--- src/rtl/mux_sel_sequencer_pkg.sv ---
// Shared types and helpers for the mux select sequencer.
// State encoding and round-robin pick function.
package mux_sel_sequencer_pkg;

    typedef enum logic [1:0] {
        IDLE   = 2'd0,
        GRANT0 = 2'd1,
        GRANT1 = 2'd2,
        GUARD  = 2'd3
    } state_t;

    // Both requesting: pick the channel not served last.
    // Otherwise the single requester (caller checks any).
    function automatic logic rr_pick(
        input logic req0,
        input logic req1,
        input logic last
    );
        if (req0 && req1) begin
            return ~last;
        end
        return req1;
    endfunction

endpackage

--- src/rtl/mux_sel_hold_cnt.sv ---
// Dwell down-counter for the mux select sequencer.
// Load has priority over decrement; saturates at zero.
module mux_sel_hold_cnt #(
    parameter int CNT_W = 3
) (
    input  logic             clk,
    input  logic             rst_n,
    input  logic             load,
    input  logic             dec,
    input  logic [CNT_W-1:0] load_val,
    output logic [CNT_W-1:0] count,
    output logic             zero
);

    logic [CNT_W-1:0] cnt_q;

    // Count register: reload on grant, step down while dwelling.
    always_ff @(posedge clk) begin
        if (!rst_n) begin
            cnt_q <= '0;
        end else if (load) begin
            cnt_q <= load_val;
        end else if (dec && (cnt_q != '0)) begin
            cnt_q <= cnt_q - CNT_W'(1);
        end
    end

    assign count = cnt_q;
    assign zero  = (cnt_q == '0);

endmodule

--- src/rtl/mux_sel_sequencer.sv ---
// Round-robin select sequencer for a 2:1 mux with fixed grant dwell.
// Optional guard cycle between channel switches: MUX_SEL_SEQUENCER_GUARD_EN.
module mux_sel_sequencer
    import mux_sel_sequencer_pkg::*;
#(
    parameter int HOLD_CYCLES = 4,
    localparam int CNT_W = $clog2(HOLD_CYCLES + 1)
) (
    input  logic             clk,
    input  logic             rst_n,
    input  logic             req0,
    input  logic             req1,
    output logic             s,
    output logic             gnt0,
    output logic             gnt1,
    output logic             valid,
    output logic [CNT_W-1:0] cnt
);

    if (HOLD_CYCLES < 1) begin : g_hold_chk
        $error("HOLD_CYCLES must be >= 1");
    end

    localparam logic [CNT_W-1:0] RELOAD = CNT_W'(HOLD_CYCLES - 1);

    state_t state_q, state_d;
    logic   last_q, last_d;
    logic   s_q, s_d;
    logic   gnt0_q, gnt0_d;
    logic   gnt1_q, gnt1_d;
    logic   valid_q, valid_d;

    logic             cnt_load;
    logic             cnt_dec;
    logic [CNT_W-1:0] cnt_val;
    logic [CNT_W-1:0] cnt_cur;
    logic             cnt_zero;

    logic grant_en;
    logic grant_ch;
    logic idle_en;
    logic switch_en;
    logic cur;
    logic own;
    logic oth;

`ifdef MUX_SEL_SEQUENCER_GUARD_EN
    logic pend_q, pend_d;
`endif

    mux_sel_hold_cnt #(
        .CNT_W(CNT_W)
    ) u_hold_cnt (
        .clk     (clk),
        .rst_n   (rst_n),
        .load    (cnt_load),
        .dec     (cnt_dec),
        .load_val(cnt_val),
        .count   (cnt_cur),
        .zero    (cnt_zero)
    );

    // Arbitration decision and next-state for the grant FSM.
    always_comb begin
        state_d   = state_q;
        last_d    = last_q;
        s_d       = s_q;
        gnt0_d    = gnt0_q;
        gnt1_d    = gnt1_q;
        cnt_load  = 1'b0;
        cnt_dec   = 1'b0;
        cnt_val   = RELOAD;
        grant_en  = 1'b0;
        grant_ch  = 1'b0;
        idle_en   = 1'b0;
        switch_en = 1'b0;
        cur       = (state_q == GRANT1);
        own       = cur ? req1 : req0;
        oth       = cur ? req0 : req1;
`ifdef MUX_SEL_SEQUENCER_GUARD_EN
        pend_d    = pend_q;
`endif

        unique case (state_q)
            IDLE: begin
                if (req0 || req1) begin
                    grant_en = 1'b1;
                    grant_ch = rr_pick(req0, req1, last_q);
                end
            end
            GRANT0, GRANT1: begin
                if (!own) begin
                    if (oth) begin
                        switch_en = 1'b1;
                    end else begin
                        idle_en = 1'b1;
                    end
                end else if (!cnt_zero) begin
                    cnt_dec = 1'b1;
                end else if (oth) begin
                    switch_en = 1'b1;
                end else begin
                    grant_en = 1'b1;
                    grant_ch = cur;
                end
            end
            GUARD: begin
`ifdef MUX_SEL_SEQUENCER_GUARD_EN
                if (pend_q ? req1 : req0) begin
                    grant_en = 1'b1;
                    grant_ch = pend_q;
                end else if (pend_q ? req0 : req1) begin
                    grant_en = 1'b1;
                    grant_ch = ~pend_q;
                end else begin
                    idle_en = 1'b1;
                end
`else
                idle_en = 1'b1;
`endif
            end
        endcase

        if (switch_en) begin
`ifdef MUX_SEL_SEQUENCER_GUARD_EN
            state_d  = GUARD;
            pend_d   = ~cur;
            gnt0_d   = 1'b0;
            gnt1_d   = 1'b0;
            cnt_load = 1'b1;
            cnt_val  = '0;
`else
            grant_en = 1'b1;
            grant_ch = ~cur;
`endif
        end

        if (grant_en) begin
            state_d  = grant_ch ? GRANT1 : GRANT0;
            gnt0_d   = ~grant_ch;
            gnt1_d   = grant_ch;
            s_d      = grant_ch;
            last_d   = grant_ch;
            cnt_load = 1'b1;
            cnt_val  = RELOAD;
        end

        if (idle_en) begin
            state_d  = IDLE;
            gnt0_d   = 1'b0;
            gnt1_d   = 1'b0;
            cnt_load = 1'b1;
            cnt_val  = '0;
        end

        valid_d = gnt0_d | gnt1_d;
    end

    // FSM state and registered outputs.
    always_ff @(posedge clk) begin
        if (!rst_n) begin
            state_q <= IDLE;
            last_q  <= 1'b1;
            s_q     <= 1'b0;
            gnt0_q  <= 1'b0;
            gnt1_q  <= 1'b0;
            valid_q <= 1'b0;
`ifdef MUX_SEL_SEQUENCER_GUARD_EN
            pend_q  <= 1'b0;
`endif
        end else begin
            state_q <= state_d;
            last_q  <= last_d;
            s_q     <= s_d;
            gnt0_q  <= gnt0_d;
            gnt1_q  <= gnt1_d;
            valid_q <= valid_d;
`ifdef MUX_SEL_SEQUENCER_GUARD_EN
            pend_q  <= pend_d;
`endif
        end
    end

    assign s     = s_q;
    assign gnt0  = gnt0_q;
    assign gnt1  = gnt1_q;
    assign valid = valid_q;
    assign cnt   = cnt_cur;

endmodule

--- config.mk ---
export PLATFORM = ihp-sg13g2
export DESIGN_NAME = mux_sel_sequencer
export DESIGN_NICKNAME = d
export VERILOG_FILES = /design/src/rtl/mux_sel_sequencer_pkg.sv /design/src/rtl/mux_sel_hold_cnt.sv /design/src/rtl/mux_sel_sequencer.sv
export SDC_FILE = /design/constraint.sdc
export NUM_CORES = 1
export LEC_CHECK = 0
export BUFFER_PORTS_ARGS = -buffer_cell sg13g2_buf_2
export CAP_MARGIN = 25
export CORE_AREA = 24 24 87 90
export DETAILED_ROUTE_END_ITERATION = 16
export DIE_AREA = 0 0 111 114
export GPL_TIMING_DRIVEN = 0
export HOLD_SLACK_MARGIN = 0.03
export PLACE_DENSITY_LB_ADDON = 0.15
export RECOVER_POWER = 50
export SLEW_MARGIN = 5
export SYNTH_ARGS = -nofsm -noshare
export SYNTH_HDL_FRONTEND = slang
export SYNTH_SLANG_ARGS = --single-unit
--- constraint.sdc ---
create_clock -name clk -period 1.3 [get_ports clk]
set_input_delay 0 -clock clk [delete_from_list [all_inputs] [get_ports clk]]
set_output_delay 0 -clock clk [all_outputs]
set_load 0.05 [all_outputs]
Word level (Yosys, flattened, before mapping)
Index checks and enable logic that the tools add are counted.
Cells by class
  $add $sub $neg: 1
  eq/ne operators: 3
  mux-type cells: 38
  bitwise logic cells: 5
  reduce and logical (&&, ||, !) cells: 9
Operators with widths (count)
  $mux 1: 31
  $mux 3: 2
  $pmux 1 s2: 3
  $eq 2x2->1 const B: 2
  $mux 2: 2
  $not 1->1: 4
  $reduce_or 2->1: 2
  $logic_not 3->1: 1
  $reduce_bool 3->1: 1
  $sub 3x1->3 const B: 1
  $eq 2x1->1 const B: 1
  $logic_and 1x1->1: 2
  $logic_not 2->1: 1
  $reduce_bool 2->1: 1
  $logic_or 1x1->1: 1
  $or 1x1->1: 1
Storage, ports and cells
  register bits after elaboration: 10
  input bits: 4
  output and inout port bits: 7
  word-level logic and storage cells: 63

Depth between registers and ports, before layout
Gate-level depths: netlist of run 1.
  depth after elaboration: 12
  depth in mapped cells: 6
  depth with buffers taken out: 5

Cells and area by module
From an unflattened synthesis of run 1, not the netlist that was laid out.
Unflattened totals
  cells, all modules: 78
  area total of the unflattened synthesis: 1128.5 um^2
By module, submodules not included
  mux_sel_sequencer: times used 1, cells each 57, area each 803.7 um^2, sequential area each 342.9 um^2
  mux_sel_hold_cnt: times used 1, cells each 21, area each 324.8 um^2, sequential area each 147.0 um^2

Least setup slack after synthesis of run 1
Ideal clock, no wire load.
  path kind: register to register
  start point: register u_hold_cnt.cnt_q[0], in the netlist u_hold_cnt.count[0]
  end point: register s_q, in the netlist s
  setup time: 0.116 ns
  arrival time: 0.954 ns
  required time: 1.184 ns
  setup slack: 0.230 ns
  stages on the path, launching flop included: 6
  path buffers: 0
  period minus slack after synthesis: 1.070 ns
  cell sequence: dfrbpq_1 -> or3_2 -> nand3_1 -> and3_2 -> o21ai_1 -> and2_1
On the way
  word-level cells in the longest chain between the ends: 5
  elaborated cells on any way between the ends: 12
  those cells by class: mux: 11; reduce/logical: 1
Ends and longest elaborated chain
  start: declaration: line mux_sel_hold_cnt.sv:15  | logic [CNT_W-1:0] cnt_q;
  start signal: assignment: line mux_sel_hold_cnt.sv:22  | cnt_q <= load_val;
  start signal: assignment: line mux_sel_hold_cnt.sv:24  | cnt_q <= cnt_q - CNT_W'(1);
  $logic_not 3->1 (*): line mux_sel_hold_cnt.sv:29  | assign zero = (cnt_q == '0);
  $mux 1: line mux_sel_sequencer.sv:98  | end else if (!cnt_zero) begin
  $mux 1: line mux_sel_sequencer.sv:92  | if (!own) begin
  $pmux 1 s2 / $mux 1 (equally long branches): line mux_sel_sequencer.sv:84  | unique case (state_q)
  $mux 1: line mux_sel_sequencer.sv:124  | if (switch_en) begin
  end signal: assignment: line mux_sel_sequencer.sv:164  | s_q <= 1'b0;
  end signal: assignment: line mux_sel_sequencer.sv:174  | s_q <= s_d;
  end: declaration: line mux_sel_sequencer.sv:28  | logic s_q, s_d;
Every way passes the cells marked *; elsewhere a longest branch is shown, timed or not.
A chain may end at the register's enable or synchronous reset.

Final worst setup path of run 1
  start point: register state_q[0]
  end point: register state_q[0]
On the way
  word-level cells in the longest chain between the ends: 8
  elaborated cells on any way between the ends: 26
  those cells by class: eq/ne: 3; mux: 19; bitwise: 1; reduce/logical: 3
Ends and longest elaborated chain
  start: declaration: line mux_sel_sequencer.sv:26  | state_t state_q, state_d;
  start signal: assignment: line mux_sel_sequencer.sv:172  | state_q <= state_d;
  $eq 2x2->1: line mux_sel_sequencer.sv:77, mux_sel_sequencer.sv:84
  $mux 1: line mux_sel_sequencer.sv:79  | oth = cur ? req0 : req1;
  $mux 1 (on tied branches): line mux_sel_sequencer.sv:100, mux_sel_sequencer.sv:93
  $mux 1: line mux_sel_sequencer.sv:98
  $mux 1: line mux_sel_sequencer.sv:92
  $pmux 1 s2 / $mux 1 (equally long branches): line mux_sel_sequencer.sv:84
  $mux 1: line mux_sel_sequencer.sv:124
  $mux 2: line mux_sel_sequencer.sv:139  | state_d = grant_ch ? GRANT1 : GRANT0;
Parallel ways exist; a longest one is shown, timed or not.

==> impl_results.md, run 1 <==
* Clock buffer depth at 2
* Cell row count at 16
* Well Taps at 0
* H-Tree Depth at 1
* Ranking of synthesized cells by area: dfrbpq_1 (46%), a21oi_1 (6.8%), o21ai_1 (6.8%)
* Post-route insts no fill at 101
* Initial antenna violation count at 0
* First-pass GRT wire length at 3.18 mm
* Final-stage net count at 107
* Max frequency at 893 MHz
* Setup-failing EPs final at 0
* Type of the worst min-delay path: in -> reg
* Top post-synthesis cells by count: dfrbpq_1 (10), a21oi_1 (8), o21ai_1 (8)
* Max-fanout violation count at 0
* Post-DRT Antenna Nets at 0
* Ys Warns at 1
* CP Data Arrival Time at 1.16 ns
* Global Route Usage Sum at 2.41%
* Reg clk slew, reported paths at 0.06 ns
* Number of global-route vias before repair at 518
* Initial Util at 28.2%
* Yosys cell types at 23
* I/O Buffers at 10
* Max IR drop VDD at 0.00344 V
* Synthesized area at 1070 um2
* CTS tree: built
* Worst-case reg-to-reg path depth at 7
* Worst-Skew Late Latency at 0.16 ns
* Die Height at 114 um
* Layout fillers at 271
* Die ar. at 12,700 um2
* GRT overflow at 0
* Hold Path Stages at 4
* Clk sinks at 10
* Fin. max-slew vios at 0
* Boundary Pins at 11
* Critical path type: reg -> reg
* Cts bufs inserted at 3
* Max FO, Critical Path at 8
* Largest net degree at the start of global routing at 9
* # Max-Cap Violations at 0
* Synth Flop Type: dfrbpq_1
* Wire length per cell at 20.1 um
* WP data required at 1.34 ns
* DRC at 0
* Layout area overhead at 19.4%
* Share of cells above drive strength 1 at 9.90%
* Gate Count Post-Synth at 75
* DRT Wirelength at 2.03 mm
* Root Buffer: buf_2
* Routed via count at 559
* Final Skew at 0.00124 ns
* Worst-Margin Slew at 0.222 ns
* Startpoint Class: flop
* Slew Limit Headroom at 91.2%
* Final Cycle Share at 86.1%
* Core area at 3800 um2
* PD cells at 612 nW/um2
* Setup TNS at 0 ns
* Register area share after synthesis at 45.6%
* Ant. Diodes at 0
* Flops & latches, synth at 10
* Footprint of the multi-input gates at 515 um2
* Post-synth top area share at 45.6%
* RSZ-0062 raised after global routing: no
* Status: finished clean
* Number of gates resized after CTS at 0
* Cell taking the most area after synthesis: dfrbpq_1
* Die width at 111 um
* Reg area at 490 um2
* Cells after DPL at 97
* Synthesized area per cell at 14.3 um2
* Final Wtd Congestion at 0.494
* Most numerous cell in the Yosys netlist: dfrbpq_1
* Leak at 159 nW
* Post-layout min period at 1.12 ns
* Worst setup EP type: flop
* Final Hold Viols at 0
* HPWL after detailed placement at 1.64 mm
* DRT iter0 DRCs at 17
* Via-to-Cell Ratio at 5.53
* DRT Pass-1 Iters at 4
* Fin Hold WS at 0.108 ns
## where the power goes
group	switching, mW	total [mW]	internal, mW
sequential	0.0146	0.473	0.458
clock	0.0612	0.107	0.0459
combinational	0.133	0.205	0.0720
total	0.209	0.785	0.576
## cell usage in the layout (no fill, tap or decap), drive strengths merged
cell,netlist,final
nand3,5,5
nor4,2,2
inv,7,7
a21o,1,1
dfrbpq,10,10
and3,2,2
a22oi,3,3
nand2,4,4
or3,1,1
nand4,1,1
nor2b,4,4
tiehi,1,10
nand2b,2,2
nor2,7,7
o21ai,8,8
mux2,1,1
and2,3,3
nor3,1,1
buf,2,18
a21oi,8,8
or2,2,2
dlygate4sd3,0,1
## logic make-up after synthesis
logic type	share of synthesized area, %
AND/OR/NAND/NOR	28.6
AO/OA/AOI/OAI	17.7
flip-flops	45.6
buffers and inverters	5.74
multiplexers	1.69
other	0.676
## worst paths after layout
kind	from	end	slack, ns
min	req1	state_q[1]$_SDFFE_PP0P_	0.11
max reg2reg	state_q[0]$_SDFFE_PP0P_	state_q[0]$_SDFFE_PP0P_	0.18
min reg2reg	gnt1$_SDFF_PN0_	valid$_SDFF_PN0_	0.31
max	state_q[0]$_SDFFE_PP0P_	state_q[0]$_SDFFE_PP0P_	0.18
## through the flow
step | area (um2) | worst slack (ns) | power (mW) | utilization [%]
global placement | 1230 | 0.255 | 0.685 | 32.3
finish | 1280 | 0.181 | 0.785 | 33.7
floorplan | 1140 | 0.230 | 0.631 | -
global route | 1280 | 0.000886 | 0.828 | 33.7
CTS | 1300 | 0.157 | 0.803 | 34.1
detailed placement | 1250 | 0.180 | 0.692 | 32.9
## layer usage
metal   GRT usage, %  wire length [um]  vias to the layer above
Metal1             -                 -                      309
Metal5             0                 0                        -
Metal2          5.63              1010                      241
Metal3          4.06               972                        9
Metal4         0.154                50                        0
## worst max-delay path: stages, from the launching register on
cell      delay, ns
dfrbpq_1       0.20
buf_4          0.09
buf_1          0.13
nand2b_1       0.09
a21oi_1        0.07
o21ai_1        0.21
nand2_1        0.12
a21oi_1        0.08
## sequential cells by signal, summed over array words and instances, names as in the netlist
name	flops
gnt0	1
s	1
state_q	2
gnt1	1
last_q	1
u_hold_cnt.count	3
valid	1
## what timing repair did
item | CTS | global route
setup buffers | 0 | 0
hold buffers | 1 | 0
endpoints found under the hold margin | 1 | 0
## area by class of cell
cell class	count	share of cell area (%)
sequential	10	38.2
buffer	2	1.84
clock buffer	3	2.12
tie	10	5.66
timing repair buffer	14	9.05
multi-input combinational	55	40.2
inverter	7	2.97
Note: power is estimated with default switching activity, not from simulation.
==> inputs of run 2 (changes only) <==
==> constraint.sdc (replaced) <==
create_clock -name clk -period 1 [get_ports clk]
set_input_delay 0 -clock clk [delete_from_list [all_inputs] [get_ports clk]]
set_output_delay 0 -clock clk [all_outputs]
set_load 0.05 [all_outputs]
==> impl_results.md, run 2 (synthesized netlist as in run 1, its figures left out) <==
* Status: finished with violations
* Failing checks: negative setup slack
* Max frequency at 993 MHz (+11%)
* Largest net degree at the start of global routing at 9 (unchanged)
* Worst setup EP type: flop
* Cells after DPL at 97 (unchanged)
* Fin Hold WS at 0.0912 ns (-0.0168 ns)
* Max FO, Critical Path at 7 (-1)
* Type of the worst min-delay path: in -> reg
* DP Area at 1260 um2 (+0.43%)
* Final Cycle Share at 101% (+15 points)
* Finished layout cell area at 1550 um2 (+21%)
* Root Buffer: buf_2
* Startpoint Class: flop
* RSZ-0062 raised after global routing: yes
* Die Height at 114 um (unchanged)
* Routed via count at 619 (+11%)
* Critical path type: reg -> reg
* Final-stage net count at 121 (+13%)
* Layout area overhead at 44.1%
* Fin. max-slew vios at 0 (unchanged)
* Boundary Pins at 11 (unchanged)
* H-Tree Depth at 1 (unchanged)
* HPWL after detailed placement at 1.64 mm (about the same)
* DRT iter0 DRCs at 55 (+38)
* Max reg flops at 3 (unchanged)
* Clk sinks at 10 (unchanged)
* Core area at 3800 um2 (unchanged)
* Slew Limit Headroom at 91.2% (about the same)
* GRT overflow at 0 (unchanged)
* Worst-Margin Slew at 0.221 ns (-0.000870 ns)
* DRC at 0 (unchanged)
* Cts bufs inserted at 3 (unchanged)
* Most frequent cells in the layout: buf_1 (16), buf_2 (13), tiehi (10), o21ai_1 (8), inv_1 (7)
* Global Route Usage Sum at 2.79% (+0.38 points)
* Share of cells above drive strength 1 at 29.3% (+19 points)
* Die ar. at 12,700 um2 (unchanged)
* Final Wtd Congestion at 0.472 (-4.5%)
* DRT Pass-1 Iters at 4 (unchanged)
* Worst-Skew Late Latency at 0.17 ns (about the same)
* Number of global-route vias before repair at 638 (+23%)
* Leak at 146 nW (-7.7%)
* Worst setup margin at -0.00730 ns (-0.188 ns)
* Max IR drop VDD at 0.00449 V (+31%)
* WP data required at 1.05 ns (-0.29 ns)
* Final Hold Viols at 0 (unchanged)
* Max-fanout violation count at 0 (unchanged)
* Die width at 111 um (unchanged)
* CTS tree: built
* Via-to-Cell Ratio at 5.34 (-3.6%)
* Pre-CTS WS at -0.116 ns (-0.296 ns)
* Initial Util at 28.2% (unchanged)
* Final Skew at 0.0170 ns (+0.0158 ns)
* Post-DRT Antenna Nets at 0 (unchanged)
* I/O Buffers at 10 (unchanged)
* # Max-Cap Violations at 0 (unchanged)
* Clock buffer depth at 2 (unchanged)
* Ant. Diodes at 0 (unchanged)
* DRT Wirelength at 2.26 mm (+11%)
* Most common cell after layout, fill and taps aside: buf_1
* Post-route insts no fill at 116 (+15%)
* PD cells at 746 nW/um2 (+22%)
* Cell row count at 16 (unchanged)
* Wire length per cell at 19.5 um (-3.1%)
* Reg clk slew, reported paths at 0.07 ns (about the same)
* CP Data Arrival Time at 1.05 ns (-0.11 ns)
* Post-layout min period at 1.01 ns (-0.112 ns)
* First-pass GRT wire length at 3.82 mm (+20%)
* Setup-failing EPs final at 1 (+1)
* Initial antenna violation count at 0 (unchanged)
* Well Taps at 0 (unchanged)
==> run 2: cell types whose count changed in the layout (fill, tap and decap cells not counted), moves of 3 or more <==
cell,previous run,this run
dfrbpq_1,10,5
buf_2,7,13
dfrbpq_2,0,5
buf_8,0,3
buf_1,10,16
a21oi_2,0,4
a21oi_1,8,4
==> run 2: final cells by class <==
cell class              instances  area, um2
clock buffers                   4       34.5
plain buffers                   2       32.7
tie cells                      10       72.6
repair buffers                 28        299
fillers                       262       2260
inverters                       7       38.1
flip-flops and latches         10        499
multi-input cells              55        572
==> run 2: report_power, final <==
group	switching (mW)	internal, mW
clock network	0.0894	0.0709
logic	0.203	0.169
registers	0.0212	0.601
==> run 2: critical path: stages (launching register included) <==
cell      delay [ns]
dfrbpq_2        0.21
buf_8           0.07
buf_2           0.10
nor2_1          0.04
a22oi_1         0.14
mux2_1          0.20
a22oi_1         0.08
inv_1           0.04
==> run 2: per-stage QoR <==
stage	utilization [%]	total power [mW]	setup TNS (ns)
final	40.7	1.16	-0.00730
after CTS	36.7	1.10	0
after global placement	32.5	0.895	-0.0141
after detailed placement	33.1	0.902	-0.549
after global routing	40.7	1.21	-0.226
after floorplan	-	0.825	0
==> run 2: path summary, 6_finish.rpt <==
| path | from | depth (start not counted) | to | slack, ns |
|---|---|---|---|---|
| max | u_hold_cnt.count[0]$_SDFFE_PN0P_ | 7 | u_hold_cnt.count[1]$_SDFFE_PN0P_ | -0.007 |
| min | req1 | 4 | state_q[1]$_SDFFE_PP0P_ | 0.09 |
| max reg2reg | u_hold_cnt.count[0]$_SDFFE_PN0P_ | 7 | u_hold_cnt.count[1]$_SDFFE_PN0P_ | -0.007 |
| min reg2reg | u_hold_cnt.count[2]$_SDFFE_PN0P_ | 2 | u_hold_cnt.count[2]$_SDFFE_PN0P_ | 0.32 |
==> run 2: metal layers <==
| layer | wire length, um | global-route usage [%] |
|---|---|---|
| Metal2 | 1300 | 8.14 |
| Metal3 | 859 | 3.64 |
| Metal4 | 99 | 0 |
| Metal5 | 0 | 0 |
==> run 2: timing repair <==
action | in CTS | in global routing
setup buffers | 6 | 8
endpoints found under the hold margin | 2 | 0
setup endpoints to repair | 9 | 9
hold buffers | 1 | 0
resized for setup | 10 | 14
pin swaps | 7 | 11
